Note: the PDK is modified. The flow below ran on IHP SG13G2 with a modified .lib file, in which the cells' delays, pin capacitances and power were randomly rescaled. The results are therefore not those of the original IHP SG13G2. The other PDK files (.lef, .gds, wire RC) are unchanged.

--- src/rtl/uart_rx_oversampled.sv ---
// uart_rx_oversampled: 16x oversampled UART receiver with configurable data/parity/stop
// framing, majority-vote bit sampling and a one-deep valid/ready holding register.
module uart_rx_oversampled #(
    parameter int CLOCK_RATE = 100_000_000,
    parameter int BAUD_RATE  = 9600,
    parameter int DATA_BITS  = 8,
    parameter int PARITY     = 0,
    parameter int STOP_BITS  = 1
) (
    input  logic                 clk,
    input  logic                 rstN,
    input  logic                 rx,
    output logic [DATA_BITS-1:0] data,
    output logic                 dataValid,
    input  logic                 dataReady,
    output logic                 parityErr,
    output logic                 frameErr,
    output logic                 overrun,
    output logic                 busy
);
    localparam int DIV_RAW = CLOCK_RATE / (BAUD_RATE * 16);
    localparam int DIV     = (DIV_RAW < 1) ? 1 : DIV_RAW;
    localparam int DIV_W   = (DIV > 1) ? $clog2(DIV) : 1;
    localparam logic [DIV_W-1:0] DIV_LAST = DIV_W'(DIV - 1);

    typedef enum logic [2:0] {S_IDLE, S_START, S_DATA, S_PARITY, S_STOP} state_t;

    state_t               state, state_next;
    logic                 rx_meta_p0, rx_sync_p1, rx_prev_p2;
    logic [DIV_W-1:0]     div_cnt;
    logic [3:0]           tick_cnt;
    logic [3:0]           bit_cnt;
    logic                 samp7, samp8;
    logic [DATA_BITS-1:0] shreg;
    logic                 par_err, frm_err;
    logic                 tick, at_sample, at_end, vote, fall;
    logic                 deliver, start_entry;

    function automatic logic majority3(input logic a, input logic b, input logic c);
        return (a & b) | (a & c) | (b & c);
    endfunction

    // Two-flop synchroniser, third flop only for falling-edge detection
    always_ff @(posedge clk or negedge rstN) begin
        if (!rstN) begin
            rx_meta_p0 <= 1'b1;
            rx_sync_p1 <= 1'b1;
            rx_prev_p2 <= 1'b1;
        end else begin
            rx_meta_p0 <= rx;
            rx_sync_p1 <= rx_meta_p0;
            rx_prev_p2 <= rx_sync_p1;
        end
    end

    assign tick      = (div_cnt == DIV_LAST);
    assign at_sample = tick && (tick_cnt == 4'd9);
    assign at_end    = tick && (tick_cnt == 4'd15);
    assign vote      = majority3(samp7, samp8, rx_sync_p1);
    assign fall      = rx_prev_p2 & ~rx_sync_p1;

    always_ff @(posedge clk or negedge rstN) begin
        if (!rstN) state <= S_IDLE;
        else       state <= state_next;
    end

    always_comb begin
        state_next  = state;
        deliver     = 1'b0;
        start_entry = 1'b0;
        busy        = (state != S_IDLE);
        case (state)
            S_IDLE: begin
                if (fall) begin
                    state_next  = S_START;
                    start_entry = 1'b1;
                end
            end
            S_START: begin
                if (at_sample && vote) state_next = S_IDLE;
                else if (at_end)       state_next = S_DATA;
            end
            S_DATA: begin
                if (at_end && (bit_cnt == 4'(DATA_BITS - 1)))
                    state_next = (PARITY != 0) ? S_PARITY : S_STOP;
            end
            S_PARITY: begin
                if (at_end) state_next = S_STOP;
            end
            S_STOP: begin
                // Deliver mid-way through the last stop bit so a following start edge is not missed
                if (at_sample && (bit_cnt == 4'(STOP_BITS - 1))) begin
                    deliver    = 1'b1;
                    state_next = S_IDLE;
                end
            end
            default: state_next = S_IDLE;
        endcase
    end

    always_ff @(posedge clk or negedge rstN) begin
        if (!rstN) begin
            div_cnt  <= '0;
            tick_cnt <= '0;
            bit_cnt  <= '0;
            samp7    <= 1'b1;
            samp8    <= 1'b1;
            shreg    <= '0;
            par_err  <= 1'b0;
            frm_err  <= 1'b0;
        end else if (start_entry) begin
            div_cnt  <= '0;
            tick_cnt <= '0;
            bit_cnt  <= '0;
            par_err  <= 1'b0;
            frm_err  <= 1'b0;
        end else begin
            div_cnt <= tick ? '0 : div_cnt + 1'b1;
            if (tick) begin
                tick_cnt <= tick_cnt + 4'd1;
                if (tick_cnt == 4'd7) samp7 <= rx_sync_p1;
                if (tick_cnt == 4'd8) samp8 <= rx_sync_p1;
            end
            if (at_sample) begin
                case (state)
                    S_DATA:   shreg   <= {vote, shreg[DATA_BITS-1:1]};
                    S_PARITY: par_err <= (^shreg) ^ vote ^ (PARITY == 2);
                    S_STOP:   frm_err <= frm_err | ~vote;
                    default:  ;
                endcase
            end
            if (at_end) begin
                case (state)
                    S_DATA:  bit_cnt <= (bit_cnt == 4'(DATA_BITS - 1)) ? 4'd0 : bit_cnt + 4'd1;
                    S_STOP:  bit_cnt <= bit_cnt + 4'd1;
                    default: bit_cnt <= 4'd0;
                endcase
            end
        end
    end

    // Holding register: a new frame is only dropped when the old word is neither free nor accepted
    always_ff @(posedge clk or negedge rstN) begin
        if (!rstN) begin
            data      <= '0;
            dataValid <= 1'b0;
            parityErr <= 1'b0;
            frameErr  <= 1'b0;
            overrun   <= 1'b0;
        end else if (deliver) begin
            if (!dataValid || dataReady) begin
                data      <= shreg;
                parityErr <= par_err;
                frameErr  <= frm_err | ~vote;
                dataValid <= 1'b1;
                overrun   <= 1'b0;
            end else begin
                overrun <= 1'b1;
            end
        end else if (dataValid && dataReady) begin
            dataValid <= 1'b0;
            overrun   <= 1'b0;
        end
    end
endmodule

--- config.mk ---
export PLATFORM = ihp-sg13g2
export DESIGN_NAME = uart_rx_oversampled
export DESIGN_NICKNAME = d
export VERILOG_FILES = /design/src/rtl/uart_rx_oversampled.sv
export SDC_FILE = /design/constraint.sdc
export NUM_CORES = 1
export LEC_CHECK = 0
export BUFFER_PORTS_ARGS = -buffer_cell sg13g2_buf_2
export CORE_MARGIN = 20
export CORE_UTILIZATION = 50
export CTS_CLUSTER_SIZE = 7
export DETAILED_ROUTE_END_ITERATION = 6
export LIB_FILES = /design/modified/sg13g2_stdcell_typ_1p20V_25C.lib
export PLACE_DENSITY_LB_ADDON = 0.3
export SLEW_MARGIN = 10
export SYNTH_ARGS = -nofsm -noshare
export SYNTH_HDL_FRONTEND = slang
export SYNTH_SLANG_ARGS = --single-unit
--- constraint.sdc ---
create_clock -name clk -period 2.55 [get_ports clk]
set_clock_uncertainty 0.1 [all_clocks]
set_input_delay 0.1275 -clock clk [delete_from_list [all_inputs] [get_ports clk]]
set_output_delay 0.1275 -clock clk [all_outputs]
set_load 0.01 [all_outputs]
--- ihp-sg13g2_excerpts/config.mk ---
# Some lines of ihp-sg13g2/config.mk
# The design's config.mk overrides what is set with ?=.
export DONT_USE_CELLS += \
sg13g2_lgcp_1 \
sg13g2_sighold \
sg13g2_slgcp_1 \
sg13g2_dfrbp_2
export CORE_MARGIN ?= 17.5
export PLACE_DENSITY ?= 0.65
export MIN_ROUTING_LAYER    ?= Metal2
export MAX_ROUTING_LAYER    ?= Metal5
--- ihp-sg13g2_excerpts/tech.lef ---
# Some lines of ihp-sg13g2/lef/sg13g2_tech.lef
LAYER Metal1
  TYPE ROUTING ;
  DIRECTION HORIZONTAL ;
  PITCH 0.42 ;
  WIDTH 0.16 ;
END Metal1
LAYER Metal2
  TYPE ROUTING ;
  DIRECTION VERTICAL ;
  PITCH 0.48 ;
  WIDTH 0.20 ;
END Metal2
LAYER Metal3
  TYPE ROUTING ;
  DIRECTION HORIZONTAL ;
  PITCH 0.42 ;
  WIDTH 0.20 ;
END Metal3
LAYER Metal4
  TYPE ROUTING ;
  DIRECTION VERTICAL ;
  PITCH 0.48 ;
  WIDTH 0.20 ;
END Metal4
LAYER Metal5
  TYPE ROUTING ;
  DIRECTION HORIZONTAL ;
  PITCH 0.42 ;
  WIDTH 0.20 ;
END Metal5
# Some lines of ihp-sg13g2/lef/sg13g2_stdcell.lef
SITE CoreSite
  CLASS CORE ;
  SIZE 0.48 BY 3.78 ;
END CoreSite
--- ihp-sg13g2_excerpts/setRC.tcl ---
# Some lines of ihp-sg13g2/setRC.tcl
# Resistance in kohm and capacitance in pF, per um of wire. Final timing uses extracted values instead.
set_layer_rc -layer Metal2 -resistance 2.53519E-03 -capacitance 1.69121E-04
set_layer_rc -layer Metal3 -resistance 1.54329E-03 -capacitance 1.82832E-04
set_layer_rc -layer Metal4 -resistance 6.31424E-04 -capacitance 1.66454E-04
set_layer_rc -layer Metal5 -resistance 6.84051E-04 -capacitance 8.57431E-05
set_wire_rc -signal -resistance 2.07259E-03 -capacitance 1.73072E-04
set_wire_rc -clock -resistance 2.48603E-03 -capacitance 1.44812E-04
--- ihp-sg13g2_excerpts/modified/cells.lib ---
/* Modified .lib (not the original IHP SG13G2 values) */
/* An excerpt, not the whole library; the values are the modified ones that the flow read. It holds,
   for a selection of cell families, the type with the most total area after synthesis of the first
   run. Some cells of the worst setup path after synthesis of the first run are included. Some of
   that path's arcs have their delay table, with only the index points near the path's slews and
   loads. Of an arc's conditions, only those that set its delay on the path are kept. The other
   tables are samples, cut to their first index points. Other cells, attributes and tables are
   omitted. */
/* /design/modified/sg13g2_stdcell_typ_1p20V_25C.lib (modified) */
library (sg13g2_stdcell_typ_1p20V_25C) {
  delay_model : table_lookup;
  capacitive_load_unit (1,pf);
  leakage_power_unit : "1pW";
  time_unit : "1ns";
  voltage_unit : "1V";
  nom_voltage : 1.2;
  power_lut_template (POWER_7x7ds1) {
    variable_1 : input_transition_time;
    variable_2 : total_output_net_capacitance;
  }
  lu_table_template (TIMING_DELAY_7x7ds1) {
    variable_1 : input_net_transition;
    variable_2 : total_output_net_capacitance;
  }
  power_lut_template (passive_POWER_7x1ds1) {
    variable_1 : input_transition_time;
  }
  cell (sg13g2_a21oi_1) {
    area : 9.072;
    cell_leakage_power : 254.139;
    pin (Y) {
      direction : "output";
      function : "!((A1*A2)+B1)";
    }
    pin (A1) {
      direction : "input";
      capacitance : 0.00430991;
    }
    pin (A2) {
      direction : "input";
      capacitance : 0.00436077;
    }
    pin (B1) {
      direction : "input";
      capacitance : 0.00411595;
    }
  }
  cell (sg13g2_a21oi_2) {
    area : 14.5152;
    pin (Y) {
      direction : "output";
      function : "!((A1*A2)+B1)";
      timing () {
        related_pin : "B1";
        timing_sense : negative_unate;
        timing_type : combinational;
        when : "(A1 * !A2)";
        cell_rise (TIMING_DELAY_7x7ds1) {
          index_1 ("0.174, 0.3294, 0.6408");
          index_2 ("0.0468, 0.078");
          values ( \
            "0.226628, 0.311104", \
            "0.281417, 0.373774", \
            "0.365221, 0.478374" \
          );
        }
      }
    }
    pin (A1) {
      direction : "input";
      capacitance : 0.00831265;
    }
    pin (A2) {
      direction : "input";
      capacitance : 0.0086948;
    }
    pin (B1) {
      direction : "input";
      capacitance : 0.00806536;
    }
  }
  cell (sg13g2_and4_1) {
    area : 14.5152;
    cell_leakage_power : 189.886;
    pin (X) {
      direction : "output";
      function : "(A*B*C*D)";
      timing () {
        related_pin : "A";
        timing_sense : positive_unate;
        timing_type : combinational;
        cell_rise (TIMING_DELAY_7x7ds1) {
          index_1 ("0.0186, 0.0966");
          index_2 ("0.001, 0.0234");
          values ( \
            "0.0933021, 0.161253", \
            "0.117965, 0.186479" \
          );
        }
      }
    }
    pin (A) {
      direction : "input";
      capacitance : 0.00289112;
    }
    pin (B) {
      direction : "input";
      capacitance : 0.00304486;
    }
    pin (C) {
      direction : "input";
      capacitance : 0.00303925;
    }
    pin (D) {
      direction : "input";
      capacitance : 0.00304896;
    }
  }
  cell (sg13g2_buf_1) {
    area : 7.2576;
    cell_leakage_power : 174.301;
    pin (X) {
      direction : "output";
      function : "A";
      timing () {
        related_pin : "A";
        timing_sense : positive_unate;
        timing_type : combinational;
        cell_rise (TIMING_DELAY_7x7ds1) {
          index_1 ("0.0186, 0.0966, 0.174");
          index_2 ("0.001, 0.0234");
          values ( \
            "0.0492039, 0.114162", \
            "0.0821446, 0.147736", \
            "0.10275, 0.169071" \
          );
        }
      }
    }
    pin (A) {
      direction : "input";
      capacitance : 0.00278397;
    }
  }
  cell (sg13g2_dfrbpq_1) {
    area : 48.9888;
    cell_leakage_power : 872.982;
    pin (Q) {
      direction : "output";
      function : "IQ";
      timing () {
        related_pin : "CLK";
        timing_sense : non_unate;
        timing_type : rising_edge;
        cell_fall (TIMING_DELAY_7x7ds1) {
          index_1 ("0.0186, 0.0966");
          index_2 ("0.001, 0.0234, 0.039");
          values ( \
            "0.212913, 0.288583, 0.336349", \
            "0.264814, 0.340657, 0.388612" \
          );
        }
      }
    }
    pin (CLK) {
      direction : "input";
      capacitance : 0.0025758;
      internal_power () {
        rise_power (passive_POWER_7x1ds1) {
          index_1 ("0.0186, 0.0966");
          values ( \
            "0.0140294, 0.0135388" \
          );
        }
      }
    }
    pin (D) {
      direction : "input";
      capacitance : 0.00132025;
    }
    pin (RESET_B) {
      direction : "input";
      capacitance : 0.00473059;
    }
    ff (IQ,IQN) {
      clear : "RESET_B'";
      clocked_on : "CLK";
      next_state : "D";
    }
  }
  cell (sg13g2_inv_1) {
    area : 5.4432;
    cell_leakage_power : 108.366;
    pin (Y) {
      direction : "output";
      function : "!(A)";
      timing () {
        related_pin : "A";
        timing_sense : negative_unate;
        timing_type : combinational;
        cell_rise (TIMING_DELAY_7x7ds1) {
          index_1 ("0.0186, 0.0966");
          index_2 ("0.001, 0.0234");
          values ( \
            "0.0170687, 0.0704644", \
            "0.0330617, 0.105725" \
          );
        }
      }
    }
    pin (A) {
      direction : "input";
      capacitance : 0.00309685;
    }
  }
  cell (sg13g2_mux2_1) {
    area : 18.144;
    cell_leakage_power : 354.728;
    pin (X) {
      direction : "output";
      function : "(!S*A0)+(S*A1)";
      timing () {
        related_pin : "S";
        timing_sense : negative_unate;
        timing_type : combinational;
        when : "(A0 * !A1)";
        cell_fall (TIMING_DELAY_7x7ds1) {
          index_1 ("0.174, 0.3294, 0.6408");
          index_2 ("0.001, 0.0234");
          values ( \
            "0.150747, 0.202139", \
            "0.17455, 0.226015", \
            "0.209365, 0.260849" \
          );
        }
      }
      internal_power () {
        related_pin : "S";
        rise_power (POWER_7x7ds1) {
          index_1 ("0.0186, 0.0966, 0.174");
          index_2 ("0.001, 0.0234, 0.039");
          values ( \
            "0.0133429, 0.0139023, 0.0139428", \
            "0.0132086, 0.0137397, 0.0138255", \
            "0.0131627, 0.0135898, 0.0136803" \
          );
        }
      }
    }
    pin (A0) {
      direction : "input";
      capacitance : 0.00275274;
    }
    pin (A1) {
      direction : "input";
      capacitance : 0.00285576;
    }
    pin (S) {
      direction : "input";
      capacitance : 0.00499981;
    }
  }
  cell (sg13g2_nand2b_2) {
    area : 14.5152;
    pin (Y) {
      direction : "output";
      function : "!(!A_N*B)";
      timing () {
        related_pin : "A_N";
        timing_sense : positive_unate;
        timing_type : combinational;
        cell_fall (TIMING_DELAY_7x7ds1) {
          index_1 ("0.0186, 0.0966, 0.174");
          index_2 ("0.001, 0.0468");
          values ( \
            "0.11032, 0.246585", \
            "0.160327, 0.296887", \
            "0.194586, 0.332826" \
          );
        }
      }
    }
    pin (A_N) {
      direction : "input";
      capacitance : 0.0027716;
    }
    pin (B) {
      direction : "input";
      capacitance : 0.00707573;
    }
  }
  cell (sg13g2_nand3_1) {
    area : 9.072;
    cell_leakage_power : 120.315;
    pin (Y) {
      direction : "output";
      function : "!(A*B*C)";
    }
    pin (A) {
      direction : "input";
      capacitance : 0.00362851;
    }
    pin (B) {
      direction : "input";
      capacitance : 0.00379196;
    }
    pin (C) {
      direction : "input";
      capacitance : 0.00375375;
    }
  }
  cell (sg13g2_nand4_1) {
    area : 10.8864;
    pin (Y) {
      direction : "output";
      function : "!(A*B*C*D)";
      timing () {
        related_pin : "B";
        timing_sense : negative_unate;
        timing_type : combinational;
        cell_fall (TIMING_DELAY_7x7ds1) {
          index_1 ("0.3294, 0.6408");
          index_2 ("0.001, 0.0234, 0.039");
          values ( \
            "0.18624, 0.480545, 0.649544", \
            "0.235343, 0.600623, 0.789519" \
          );
        }
      }
    }
    pin (A) {
      direction : "input";
      capacitance : 0.0036175;
    }
    pin (B) {
      direction : "input";
      capacitance : 0.00379303;
    }
    pin (C) {
      direction : "input";
      capacitance : 0.00381663;
    }
    pin (D) {
      direction : "input";
      capacitance : 0.00377917;
    }
  }
  cell (sg13g2_nor2_1) {
    area : 7.2576;
    cell_leakage_power : 155.067;
    pin (Y) {
      direction : "output";
      function : "!(A+B)";
      internal_power () {
        related_pin : "B";
        rise_power (POWER_7x7ds1) {
          index_1 ("0.0186, 0.0966, 0.174");
          index_2 ("0.001, 0.0234, 0.039");
          values ( \
            "0.00390759, 0.00463847, 0.00464286", \
            "0.00376167, 0.00419537, 0.00425751", \
            "0.00403123, 0.00415668, 0.00418999" \
          );
        }
      }
    }
    pin (A) {
      direction : "input";
      capacitance : 0.00340556;
    }
    pin (B) {
      direction : "input";
      capacitance : 0.00326935;
    }
  }
  cell (sg13g2_nor4_2) {
    area : 21.7728;
    pin (Y) {
      direction : "output";
      function : "!(A+B+C+D)";
      timing () {
        related_pin : "C";
        timing_sense : negative_unate;
        timing_type : combinational;
        cell_rise (TIMING_DELAY_7x7ds1) {
          index_1 ("0.0186, 0.0966, 0.174");
          index_2 ("0.001, 0.0468, 0.078");
          values ( \
            "0.13266, 0.531434, 0.798875", \
            "0.166989, 0.569312, 0.837562", \
            "0.190066, 0.60453, 0.873126" \
          );
        }
      }
    }
    pin (A) {
      direction : "input";
      capacitance : 0.00644995;
    }
    pin (B) {
      direction : "input";
      capacitance : 0.00640322;
    }
    pin (C) {
      direction : "input";
      capacitance : 0.00635271;
    }
    pin (D) {
      direction : "input";
      capacitance : 0.00619805;
    }
  }
  cell (sg13g2_o21ai_1) {
    area : 9.072;
    cell_leakage_power : 229.218;
    pin (Y) {
      direction : "output";
      function : "!((A1+A2)*B1)";
      timing () {
        related_pin : "A1";
        timing_sense : negative_unate;
        timing_type : combinational;
        cell_rise (TIMING_DELAY_7x7ds1) {
          index_1 ("0.0186, 0.0966, 0.174");
          index_2 ("0.001, 0.0234");
          values ( \
            "0.0835519, 0.279534", \
            "0.119185, 0.32004", \
            "0.142355, 0.354706" \
          );
        }
      }
    }
    pin (A1) {
      direction : "input";
      capacitance : 0.00438302;
    }
    pin (A2) {
      direction : "input";
      capacitance : 0.00434278;
    }
    pin (B1) {
      direction : "input";
      capacitance : 0.00417252;
    }
  }
  cell (sg13g2_or4_1) {
    area : 14.5152;
    cell_leakage_power : 167.547;
    pin (X) {
      direction : "output";
      function : "(A+B+C+D)";
      timing () {
        related_pin : "A";
        timing_sense : positive_unate;
        timing_type : combinational;
        cell_rise (TIMING_DELAY_7x7ds1) {
          index_1 ("0.0186, 0.0966");
          index_2 ("0.001, 0.0234");
          values ( \
            "0.075656, 0.153654", \
            "0.123906, 0.201732" \
          );
        }
      }
    }
    pin (A) {
      direction : "input";
      capacitance : 0.00333833;
    }
    pin (B) {
      direction : "input";
      capacitance : 0.00322132;
    }
    pin (C) {
      direction : "input";
      capacitance : 0.00317906;
    }
    pin (D) {
      direction : "input";
      capacitance : 0.00307315;
    }
  }
  cell (sg13g2_xnor2_1) {
    area : 14.5152;
    cell_leakage_power : 259.04;
    pin (Y) {
      direction : "output";
      function : "!(A^B)";
      timing () {
        related_pin : "A";
        timing_sense : non_unate;
        timing_type : combinational;
        cell_rise (TIMING_DELAY_7x7ds1) {
          index_1 ("0.0186, 0.0966");
          index_2 ("0.001, 0.0234, 0.039");
          values ( \
            "0.0407971, 0.139811, 0.20726", \
            "0.0614534, 0.163937, 0.231659" \
          );
        }
      }
    }
    pin (A) {
      direction : "input";
      capacitance : 0.00573423;
    }
    pin (B) {
      direction : "input";
      capacitance : 0.00519008;
    }
  }
}
(results with the modified .lib)
After elaboration in Yosys (flattened, before gate mapping)
Index checks and enable logic that the tools add are counted.
{"block": "word_totals", "reg_bits": 48, "out_inout_bits": 13, "in_bits": 4, "word_cells": 103}
{"block": "classes", "n_eq_ne": 16, "mux": 30, "reduce_logical": 26, "n_addsub": 3, "bitwise_logic": 11}
{"op": "$mux W10", "count": 2}
{"op": "$mux W4", "count": 5}
{"op": "$mux W3", "count": 6}
{"op": "$mux W1", "count": 15}
{"op": "$pmux W3 S5", "count": 1}
{"op": "$eq A4 B4 Y1 const B", "count": 3}
{"op": "$reduce_bool A2 Y1", "count": 6}
{"op": "$add A10 B1 Y10 const B", "count": 1}
{"op": "$eq A10 B10 Y1 const B", "count": 1}
{"op": "$reduce_and A3 Y1", "count": 3}
{"op": "$add A4 B1 Y4 const B", "count": 2}
{"op": "$eq A4 B3 Y1 const B", "count": 2}
{"op": "$ne A2 B2 Y1 const B", "count": 4}
{"op": "$pmux W4 S2", "count": 1}
{"op": "$reduce_and A2 Y1", "count": 4}
{"op": "$reduce_xor A8 Y1", "count": 1}
{"op": "$eq A3 B2 Y1 const B", "count": 2}
{"op": "$logic_and A1 B1 Y1", "count": 6}
{"op": "$reduce_and A5 Y1", "count": 1}
{"op": "$and A1 B1 Y1", "count": 4}
{"op": "$logic_not A4 Y1", "count": 1}
{"op": "$eq A3 B1 Y1 const B", "count": 1}
{"op": "$eq A3 B3 Y1 const B", "count": 1}
{"op": "$logic_not A3 Y1", "count": 1}
{"op": "other kinds (8)", "count": 12}

Logic depth before layout (Yosys ltp)
Gate-level depths: netlist of the first run.
{"block": "logic_depth", "ltp_word": 8, "depth_mapped": 6, "depth_no_buf": 5}

Worst setup path after synthesis of the first run
OpenSTA, ideal clock, no wires.
{"block": "synth_timing", "path_kind": "register -> register", "from": "register div_cnt[5]", "to": "register data[7]", "arrival_time_ns": 1.742, "period_less_slack_ns": 2.007, "setup_time_ns": 0.165, "required_ns": 2.285, "setup_slack_ns": 0.543, "path_stages_with_launch": 6, "path_buffers": 0, "path_cell_list": "dfrbpq_1 > nand2b_2 > nor4_2 > nand4_1 > a21oi_2 > mux2_1"}
{"block": "synth_via", "elab_chain_cells": 6}
{"item": "from (decl)", "line_no": "30", "source": "logic [DIV_W-1:0] div_cnt;"}
{"item": "from (signal assigned)", "line_no": "118", "source": "div_cnt <= tick ? '0 : div_cnt + 1'b1;"}
{"item": "$eq A10 B10 Y1", "line_no": "56", "source": "assign tick = (div_cnt == DIV_LAST);"}
{"item": "$logic_and A1 B1 Y1", "line_no": "57", "source": "assign at_sample = tick && (tick_cnt == 4'd9);"}
{"item": "$logic_and A1 B1 Y1", "line_no": "92", "source": "if (at_sample && (bit_cnt == 4'(STOP_BITS - 1))) begin"}
{"item": "$mux W1", "line_no": "92"}
{"item": "$mux W1", "line_no": "72", "source": "case (state)"}
{"item": "$reduce_and A2 Y1 (no source line)"}
{"item": "to (signal assigned)", "line_no": "152", "source": "data <= shreg;"}
{"item": "to (decl)", "line_no": "13", "source": "output logic [DATA_BITS-1:0] data,"}
Every way passes these cells.
A chain may end at the register's enable or synchronous reset.

Worst setup path in the final report of the first run
{"block": "layout_timing", "from": "register div_cnt[5]", "to": "register data[0]"}
The elaborated chain is that of the path after synthesis.

The excerpt's cells in the synthesized netlist of the first run
{"cell": "dfrbpq_1", "count": 48, "total_area_um2": 2351.5}
{"cell": "mux2_1", "count": 21, "total_area_um2": 381.0}
{"cell": "nor2_1", "count": 23, "total_area_um2": 166.9}
{"cell": "xnor2_1", "count": 11, "total_area_um2": 159.7}
{"cell": "o21ai_1", "count": 12, "total_area_um2": 108.9}
{"cell": "nand3_1", "count": 11, "total_area_um2": 99.8}
{"cell": "a21oi_1", "count": 6, "total_area_um2": 54.4}
{"cell": "inv_1", "count": 10, "total_area_um2": 54.4}
{"cell": "nand4_1", "count": 5, "total_area_um2": 54.4}
{"cell": "nor4_2", "count": 2, "total_area_um2": 43.5}
{"cell": "and4_1", "count": 2, "total_area_um2": 29.0}
{"cell": "nand2b_2", "count": 2, "total_area_um2": 29.0}
{"cell": "or4_1", "count": 2, "total_area_um2": 29.0}
{"cell": "a21oi_2", "count": 1, "total_area_um2": 14.5}
{"cell": "buf_1", "count": 2, "total_area_um2": 14.5}
{"cell": "other types (11)", "count": 52, "total_area_um2": 528.0}
{"cell": "all cells", "count": 210, "total_area_um2": 4118.7}

Cell delays on the worst setup path before layout of the first run
OpenSTA, ideal clock, no wires.
{"block": "synth_launch", "path_kind": "register -> register", "launch_clk_at_ns": 0.0000}
{"cell": "dfrbpq_1", "arc": "CLK->Q", "edge_in_out": "rise->fall", "input_slew_ns": 0.0000, "fanout": 6, "load_pF": 0.0215, "arc_delay_ns": 0.2696}
{"cell": "nand2b_2", "arc": "A_N->Y", "edge_in_out": "fall->fall", "input_slew_ns": 0.1010, "fanout": 2, "load_pF": 0.0094, "arc_delay_ns": 0.1874}
{"cell": "nor4_2", "arc": "C->Y", "edge_in_out": "fall->rise", "input_slew_ns": 0.0842, "fanout": 6, "load_pF": 0.0235, "arc_delay_ns": 0.3592}
{"cell": "nand4_1", "arc": "B->Y", "edge_in_out": "rise->fall", "input_slew_ns": 0.3739, "fanout": 4, "load_pF": 0.0203, "arc_delay_ns": 0.4558}
{"cell": "a21oi_2", "arc": "B1->Y", "edge_in_out": "fall->rise", "input_slew_ns": 0.3764, "fanout": 10, "load_pF": 0.0505, "arc_delay_ns": 0.3052}
{"cell": "mux2_1", "arc": "S->X", "edge_in_out": "rise->fall", "input_slew_ns": 0.2621, "fanout": 1, "load_pF": 0.0013, "arc_delay_ns": 0.1650}
{"block": "synth_path_end", "arrival_time_ns": 1.7422, "required_ns": 2.2852, "setup_slack_ns": 0.5429}

(results with the modified .lib)
==> results of run 1 <==
[routing by layer]
| layer | up-vias | part of all wire [%] |
|---|---|---|
| Metal4 | 0 | 0.58 |
| Metal3 | 6 | 44 |
| Metal2 | 673 | 55 |
| Metal1 | 840 | - |
| Metal5 | - | 0 |
[Yosys cell counts (4+ instances only)]
library cell | n | area, um^2
dfrbpq_1 | 48 | 2350
nor2_1 | 23 | 167
mux2_1 | 21 | 381
nand2_1 | 13 | 94.3
o21ai_1 | 12 | 109
nand3_1 | 11 | 99.8
xnor2_1 | 11 | 160
inv_1 | 10 | 54.4
xor2_1 | 10 | 145
a21oi_1 | 6 | 54.4
nand2b_1 | 6 | 54.4
nand4_1 | 5 | 54.4
nor3_1 | 5 | 45.4
nand3b_1 | 4 | 50.8
nor2b_1 | 4 | 36.3
[worst max-delay path, cell delays in order (launching register included)]
cell	delay [ps]
dfrbpq_1	310
nand2b_2	200
nor4_2	420
nand4_1	250
buf_1	160
a21oi_2	100
buf_1	230
mux2_1	170
[final timing paths]
path	startpoint	end	slack [ps]	depth (start not counted)
max in group asynchronous	rstN	tick_cnt[3]	1300	5
min	rx_meta_p0	rx_sync_p1	170	0
max	div_cnt[5]	data[0]	470	7
max reg2reg	div_cnt[5]	data[0]	470	7
min in group asynchronous	rstN	overrun	370	2
min reg2reg	rx_meta_p0	rx_sync_p1	170	0
[stage by stage]
step           util, %  std cells  hold slack, ps  cell area [um^2]
2_1_floorplan        -        210            88.0              4120
3_3_place_gp      55.4        237             145              4340
3_5_place_dp      55.4        237             149              4340
4_1_cts           57.4        248            8.22              4510
5_1_grt           57.7        249             180              4520
6_report          57.7        249             172              4520
[power breakdown]
part	internal (mW)	switching [mW]
clock network	0.158	0.148
registers	1.38	0.0493
logic	0.0658	0.0515
total	1.60	0.249
[repair_timing]
| item | in CTS | in global routing |
|---|---|---|
| hold buffers | 2 | 1 |
| endpoints found under the hold margin | 2 | 2 |
| endpoints found under the setup margin | 0 | 0 |
| setup buffers | 0 | 0 |
[cells by family (layout without fill, tap and decap cells)]
family	after synthesis	count (layout)
compound gates	19	19
xor+xnor	21	21
buf+inv	12	51
flops	48	48
mux	21	21
simple gates	89	89
[flip-flops by register name (all words and copies together) (netlist names)]
register / flops
shreg: 8
rx_sync_p1: 1
par_err: 1
data: 8
samp7: 1
parityErr: 1
rx_prev_p2: 1
state: 3
dataValid: 1
frm_err: 1
div_cnt: 10
tick_cnt: 4
rx_meta_p0: 1
samp8: 1
bit_cnt: 4
frameErr: 1
overrun: 1
[cell usage in the layout, fill, tap and decap left out]
cell type,n
nand4_1,5
or2_1,2
buf_2,16
nand3b_1,4
nor4_1,3
or4_1,2
xnor2_1,11
nor4_2,2
nand2_1,13
and2_1,3
xor2_1,10
buf_4,9
a21oi_2,1
nor2_1,23
dfrbpq_1,48
a21oi_1,6
and3_1,1
and4_1,2
nor2b_1,4
buf_1,13
nor3_1,5
nand2b_1,6
mux2_1,21
nand2b_2,2
o21ai_1,12
nor2_2,1
inv_1,10
nand3_1,11
dlygate4sd3_1,3
[layout make-up]
cell class              instances  area share [%]
clock buffers                   9            2.89
inverters                      10            1.20
multi-input cells             150            37.5
flip-flops and latches         48            52.0
repair buffers                 32            6.38
==> flow_summary.yaml, run 1 <==
logic_synthesis:
  syn_area_per_cell_um2: 19.6
  ys_types: 26
  syn_area_um2: 4120
  synth_mux_area_share_pct: 9.25
  synthSimpleGateAreaFrac_pct: 20.3
  synth_ff_type: "dfrbpq_1"
  syn_inst: 210
  synth_xor_area_share_pct: 7.40
  yosysWarningCount: 1
  ys_seq_area_share_pct: 57.1
  synth_comb_area_leader: "simple AND/OR/NAND/NOR gates"
  ys_ff_latch: 48
  syn_nets: 214
  synth_compound_area_share_pct: 4.32
clock_tree:
  cts_buffers: 9
  cts_resized: 0
  cts_tree: "done"
  root_buffer: "buf_4"
  cts_max_path_buffers: 2
  cts.htree.levels: 3
  clk_latency_ps: 240
  clkTransAtPathRegs_ps: 40
  clock_sinks: 48
route:
  wl_metal2_um: 3120
  metal3WireLength_um: 2500
  num_vias: 1519
  wl_um: 5650
  drc: 0
  drt-pass1-iter-count: 4
  drt_iter0_markers: 55
  via_per_inst: 6.10
  ant_nets: 0
  wl_metal4_um: 33
  wire_per_inst_um: 22.7
power_and_ir_drop:
  leakage_nw: 332
  power_mw: 1.85
  powerDensity_nw_per_um2: 409
  peakVddDrop_v: 0.00424
floorplanning:
  die_y_um: 131
  n_tap_cell: 0
  die_area_um2: 17100
  initial_core_util_pct: 52.5
  core_um2: 7850
  ioPinCount: 17
  rows: 23
  die_w_um: 131
placement:
  routabilityCongestion: 0.490
  dp_hpwl_um: 4270
  io_buffers: 16
  place_ws_ps: 467
sta:
  drv_fanout: 0
  tightest_slew_ps: 431
  fin_crit_ps: 2080
  setup_tns_ps: 0
  setup_ws_ps: 470
  finalSetupViolCount: 0
  slew_headroom_pct: 82.8
  rsz0062_at_grt: "no"
  fmax_ghz: 0.481
  hold_viol: 0
  drv_slew: 0
  finalCritPeriodShare_pct: 81.6
run_status:
  status: "completed"
hold_path:
  min_path_type: "flop to flop"
grt:
  grt_max_degree: 9
  grt_overflow: 0
  grt_pass1_wl_um: 8970
  use_metal4_pct: 0
  track_usage_pct: 4.71
  grt_pass1_vias: 1611
  grt_util_metal3_pct: 7.72
  metal2_usage_pct: 11.6
  antenna_found_initial: 0
  grt_busiest_layer: "Metal2"
setup_path:
  cp_max_fo: 8
  cp-start-kind: "flop"
  critPathKind: "flop to flop"
  cp-end-kind: "flop"
  required_ps: 2530
  arrival_ps: 2060
cells_and_area:
  fillers: 411
  syn2layout_area_growth_pct: 9.82
  seqCellArea_um2: 2350
  multi_input_area_um2: 1700
  diodes: 0
  fin_nets: 255
  layout-drive-gt1-share_pct: 12.4
flow_run:
  max_cap_violations: 0
Note: power is estimated with default switching activity, not from simulation.
==> run 2, diff against run 1 <==
--- a/config.mk
+++ b/config.mk
@@ -5,6 +5,7 @@
 export SDC_FILE = /design/constraint.sdc
 export NUM_CORES = 1
 export LEC_CHECK = 0
+export ABC_AREA = 1
 export BUFFER_PORTS_ARGS = -buffer_cell sg13g2_buf_2
 export CORE_MARGIN = 20
 export CORE_UTILIZATION = 50
==> constraint.sdc (replaced) <==
create_clock -name clk -period 1.99 [get_ports clk]
set_clock_uncertainty 0.1 [all_clocks]
set_input_delay 0.0995 -clock clk [delete_from_list [all_inputs] [get_ports clk]]
set_output_delay 0.0995 -clock clk [all_outputs]
set_load 0.01 [all_outputs]
(results with the modified .lib)
==> run 2 against run 1 <==
Net effect: flip-flop and latch count did not move; first-iteration DRC count rose by 15%; highest routed layer unchanged; synthesized area rose by 1.2%.
==> flow_summary.yaml, run 2 <==
placement:
  dp_cells: 268
  dp_hpwl_um: 4390
  place_area_um2: 4360
  routabilityCongestion: 0.467
  place_ws_ps: 218
  io_buffers: 16
cells_and_area:
  reg_top3: "div_cnt: 10 flops, data: 8 flops, shreg: 8 flops"
  most-common-layout-cells: "48 x dfrbpq_1, 46 x inv_1, 26 x nor2_1"
  diodes: 0
  finalNonFillerCells: 278
  fin_util_pct: 57.2
  fin_nets: 284
  regMostFlops: "div_cnt"
  fillers: 421
  layout_commonest_cell: "dfrbpq_1"
  syn2layout_area_growth_pct: 8.23
  largest_reg_flops: 10
  fin_area_um2: 4510
  layout-drive-gt1-share_pct: 15.5
clock_tree:
  clk_latency_ps: 240
  cts.htree.levels: 3
  clock_sinks: 48
  cts_resized: 0
  cts_max_path_buffers: 2
  clkTransAtPathRegs_ps: 50
  root_buffer: "buf_4"
  cts_tree: "done"
  cts_buffers: 9
logic_synthesis:
  syn_nets: 247
  ys_top_cells_by_count: "48 x dfrbpq_1, 46 x inv_1, 26 x nor2_1"
  synthTopCellsByArea: "dfrbpq_1 56%, mux2_1 7.4%, inv_1 6.0%, a21oi_1 5.0%, nor2_1 4.5%"
  yosysWarningCount: 1
  yosysTopAreaCell: "dfrbpq_1"
  syn_area_um2: 4170
  syn_inst: 243
  syn_area_per_cell_um2: 17.2
  ys_types: 25
  synth_ff_type: "dfrbpq_1"
  ys_ff_latch: 48
  synth_top_area_share_pct: 56.4
  synth_most_common_cell: "dfrbpq_1"
  ys_seq_area_share_pct: 56.4
sta:
  fmax_ghz: 0.550
  hold_viol: 0
  rsz0062_at_grt: "no"
  finalCritPeriodShare_pct: 91.4
  setup_tns_ps: 0
  slew_headroom_pct: 86.4
  finalSetupViolCount: 0
  fin_crit_ps: 1820
  hold_slack_ps: 13.5
  setup_ws_ps: 170
  drv_fanout: 0
  drv_slew: 0
  tightest_slew_ps: 342
route:
  via_per_inst: 5.66
  ant_nets: 0
  drt_iter0_markers: 63
  wire_per_inst_um: 20.3
  drc: 0
  wl_um: 5640
  drt-pass1-iter-count: 4
  num_vias: 1573
grt:
  grt_pass1_vias: 1575
  grt_overflow: 0
  track_usage_pct: 4.69
  grt_max_degree: 9
  antenna_found_initial: 0
  grt_pass1_wl_um: 9090
setup_path:
  ff2ff_setup_slack_ps: 170
  worstRegToRegCells: 7
  arrival_ps: 1800
  crit_start: "tick_cnt[3]"
  cp-end-kind: "flop"
  critPathKind: "flop to flop"
  r2r_start: "tick_cnt[3]"
  required_ps: 1970
  r2r-end: "data[7]"
  cp-start-kind: "flop"
  cp_max_fo: 8
power_and_ir_drop:
  powerDensity_nw_per_um2: 618
  clkPwrFrac_pct: 14.1
  leakage_nw: 338
  p_int_mw: 2.29
  peakVddDrop_v: 0.00638
  switching_share_pct: 17.7
  p_comb_share_pct: 16.2
  seqPwrFrac_pct: 69.7
  power_mw: 2.79
  p_sw_mw: 0.493
floorplanning:
  rows: 23
  die_area_um2: 17200
  die_w_um: 131
  die_y_um: 131
  n_tap_cell: 0
  ioPinCount: 17
  core_um2: 7890
  initial_core_util_pct: 52.8
flow_run:
  max_cap_violations: 0
hold_path:
  min_path_type: "primary input to asynchronous set/reset pin"
run_status:
  status: "completed"
==> run 2: cell count changes after synthesis, moves of 6 or more <==
cell / delta
a21oi_1: +17
xnor2_1: -8
nor2_2: +7
and2_1: +12
nand3_1: -6
o21ai_1: -7
inv_1: +36
==> run 2: logic make-up after synthesis <==
kind of cell | share of synthesized area [%]
DFF | 56.4
and+or+nand+nor | 19.8
AOI/OAI and AO/OA | 6.09
buffers and inverters | 7.01
muxes | 7.88
xor gates and xnor gates | 2.79
==> run 2: worst max-delay path: stages (launching register included) <==
cell	delay (ps)
dfrbpq_1	300
nand2_2	120
nor2_2	120
and3_2	160
nand3_1	200
nor2_2	240
buf_1	250
mux2_1	170
==> run 2: layout make-up <==
type | instances | area [um^2] | share of cell area (%)
flip-flops and latches | 48 | 2350 | 52.1
multi-input cells | 146 | 1520 | 33.8
inverters | 47 | 261 | 5.79
repair buffers | 28 | 243 | 5.39
clock buffers | 9 | 131 | 2.90
==> run 2: metal layers <==
layer / vias up / track usage (%) / wire (um)
Metal3: 13 / 7.76 / 2610
Metal4: 0 / 0 / 88
Metal5: - / 0 / 0
Metal1: 875 / - / -
Metal2: 685 / 11.4 / 2940
==> run 2: power groups by stage <==
stage | sequential, mW | combinational (mW) | clock (mW)
detailed placement | 1.96 | 0.451 | 0
global route | 1.95 | 0.498 | 0.436
floorplan | 1.95 | 0.363 | 0
global placement | 1.96 | 0.442 | 0
CTS | 1.94 | 0.455 | 0.404
finish | 1.94 | 0.452 | 0.393
==> run 2: how the worst max path moves through the flow <==
stage	end	slack, ps	cells after the start
2_1_floorplan	data[2]	510	7
3_3_place_gp	data[5]	280	7
3_5_place_dp	data[7]	220	7
4_1_cts	data[7]	170	7
5_1_grt	data[7]	90	7
6_report	data[7]	170	7
==> run 2: repair_timing <==
item                       4_1_cts  5_1_grt
setup endpoints to repair        0        0
hold endpoints to repair         1        0
setup buffers                    0        0
hold buffers                     1        0
==> run 3, diff against run 2 <==
--- a/config.mk
+++ b/config.mk
@@ -9,6 +9,7 @@
 export BUFFER_PORTS_ARGS = -buffer_cell sg13g2_buf_2
 export CORE_MARGIN = 20
 export CORE_UTILIZATION = 50
+export CTS_BUF_LIST = sg13g2_buf_8
 export CTS_CLUSTER_SIZE = 7
 export DETAILED_ROUTE_END_ITERATION = 6
 export LIB_FILES = /design/modified/sg13g2_stdcell_typ_1p20V_25C.lib
(results with the modified .lib)
==> run 3 against run 2 <==
Net effect: sequential power hardly changed; flip-flop and latch count stayed put; sequential share of layout area is 0.93 points lower; clock power is 61% higher; largest cell class unchanged; core utilization is 1.0 points higher; critical endpoint unchanged; setup slack better by 34 ps; first-iteration DRC count is 22% lower; register-to-register slack better by 30 ps; count of clock-buffer cells in the layout stayed put.
==> flow_summary.yaml, run 3 (synthesized netlist as in run 2, its figures left out) <==
sta:
  finalCritPeriodShare_pct: 89.7
  tightest_slew_ps: 339
  drv_fanout: 0
  fmax_ghz: 0.560
  slew_headroom_pct: 86.5
  drv_slew: 0
  setup_tns_ps: 0
  setup_ws_ps: 204
  hold_viol: 0
  finalSetupViolCount: 0
  rsz0062_at_grt: "no"
  fin_crit_ps: 1790
grt:
  grt_max_degree: 9
  grt_util_metal3_pct: 7.66
  antenna_found_initial: 0
  grt_busiest_layer: "Metal2"
  grt_pass1_vias: 1572
  grt_overflow: 0
  track_usage_pct: 4.72
  metal2_usage_pct: 11.7
  grt_pass1_wl_um: 9130
  use_metal4_pct: 0
floorplanning:
  ioPinCount: 17
  die_w_um: 131
  core_um2: 7890
  rows: 23
  die_area_um2: 17200
  n_tap_cell: 0
  die_y_um: 131
  initial_core_util_pct: 52.8
placement:
  place_ws_ps: 218
  dp_hpwl_um: 4390
  routabilityCongestion: 0.467
  io_buffers: 16
clock_tree:
  clkTransAtPathRegs_ps: 30
  cts.htree.levels: 3
  clk_latency_ps: 180
  clock_sinks: 48
  cts_tree: "done"
  cts_buffers: 9
  cts_resized: 0
  postCtsSetupRepairBufs: 0
  root_buffer: "buf_8"
  cts_max_path_buffers: 2
power_and_ir_drop:
  p_comb_share_pct: 14.9
  p_sw_mw: 0.528
  clkPwrFrac_pct: 20.8
  p_int_mw: 2.50
  seqPwrFrac_pct: 64.3
  peakVddDrop_v: 0.00622
  powerDensity_nw_per_um2: 660
  switching_share_pct: 17.4
  leakage_nw: 336
cells_and_area:
  layout_commonest_cell: "dfrbpq_1"
  diodes: 0
  most-common-layout-cells: "48 x dfrbpq_1, 46 x inv_1, 26 x nor2_1"
  layout-drive-gt1-share_pct: 15.5
  regMostFlops: "div_cnt"
  syn2layout_area_growth_pct: 10.2
  reg_top3: "div_cnt: 10 flops, data: 8 flops, shreg: 8 flops"
  fin_nets: 284
  largest_reg_flops: 10
route:
  num_vias: 1573
  drc: 0
  wl_um: 5610
  ant_nets: 0
  drt_iter0_markers: 49
  wire_per_inst_um: 20.2
  via_per_inst: 5.66
  drt-pass1-iter-count: 4
setup_path:
  critical_path.max_stage_delay_ps: 290
  cp_common_cell: "nor2_2"
  cp-end-kind: "flop"
  cp_max_fo: 8
  cp-start-kind: "flop"
  critPathKind: "flop to flop"
  arrival_ps: 1700
  required_ps: 1910
  worst_path_max_delay_cell: "dfrbpq_1"
  cp_cell_sequence: "nand2_2 -> nor2_2 -> and3_2 -> nand3_1 -> nor2_2 -> buf_1 -> mux2_1"
flow_run:
  max_cap_violations: 0
hold_path:
  min_path_type: "primary input to asynchronous set/reset pin"
run_status:
  status: "completed"
==> run 3: changes by cell type in the layout (fill, tap and decap cells not counted) <==
cell	delta
buf_4	-9
buf_8	+9
==> run 3: final timing paths <==
kind | from | end | slack (ps) | cells after the start
max | tick_cnt[3] | data[7] | 200 | 7
min | rstN | state[1] | 70 | 1
max reg2reg | tick_cnt[3] | data[7] | 200 | 7
min reg2reg | rx_meta_p0 | rx_sync_p1 | 180 | 0
max in group asynchronous | rstN | dataValid | 1120 | 4
min in group clk | dataReady | overrun | 140 | 4
==> run 3: per-stage QoR <==
step	std cells	hold slack, ps	util [%]	power, mW	area (um^2)
finish	278	74.8	58.2	3.03	4590
floorplan	243	60.0	-	2.31	4170
global route	278	85.9	58.2	3.13	4590
detailed placement	268	126	55.3	2.41	4360
global placement	268	121	55.3	2.40	4360
CTS	278	81.0	58.2	3.04	4590
==> run 3: critical path, delay by kind of cell, from the launching register on <==
family        cells  cell delay, ps
buf+inv           1             240
simple gates      5             830
mux               1             160
flops             1             290
==> run 3: what timing repair did <==
| action | 4_1_cts | 5_1_grt |
|---|---|---|
| setup endpoints to repair | 0 | 0 |
| endpoints found under the hold margin | 1 | 0 |
| hold buffers | 1 | 0 |
==> run 3: cell type report <==
class | count | area, um^2
multi-input cells | 146 | 1520
flip-flops and latches | 48 | 2350
repair buffers | 28 | 243
fillers | 416 | 3290
inverters | 47 | 261
clock buffers | 9 | 212
==> run 3: power by group through the flow <==
| stage | Sequential [mW] | Clock, mW | Combinational [mW] |
|---|---|---|---|
| final | 1.95 | 0.631 | 0.451 |
| after global routing | 1.96 | 0.673 | 0.499 |
| after CTS | 1.95 | 0.640 | 0.455 |
| after detailed placement | 1.96 | 0 | 0.451 |
| after global placement | 1.96 | 0 | 0.442 |
| after floorplan | 1.95 | 0 | 0.363 |
==> run 3: routing by layer <==
metal / vias up / routed length (um)
Metal1: 877 / -
Metal2: 678 / 2940
Metal3: 18 / 2590
Metal4: 0 / 79
Metal5: - / 0
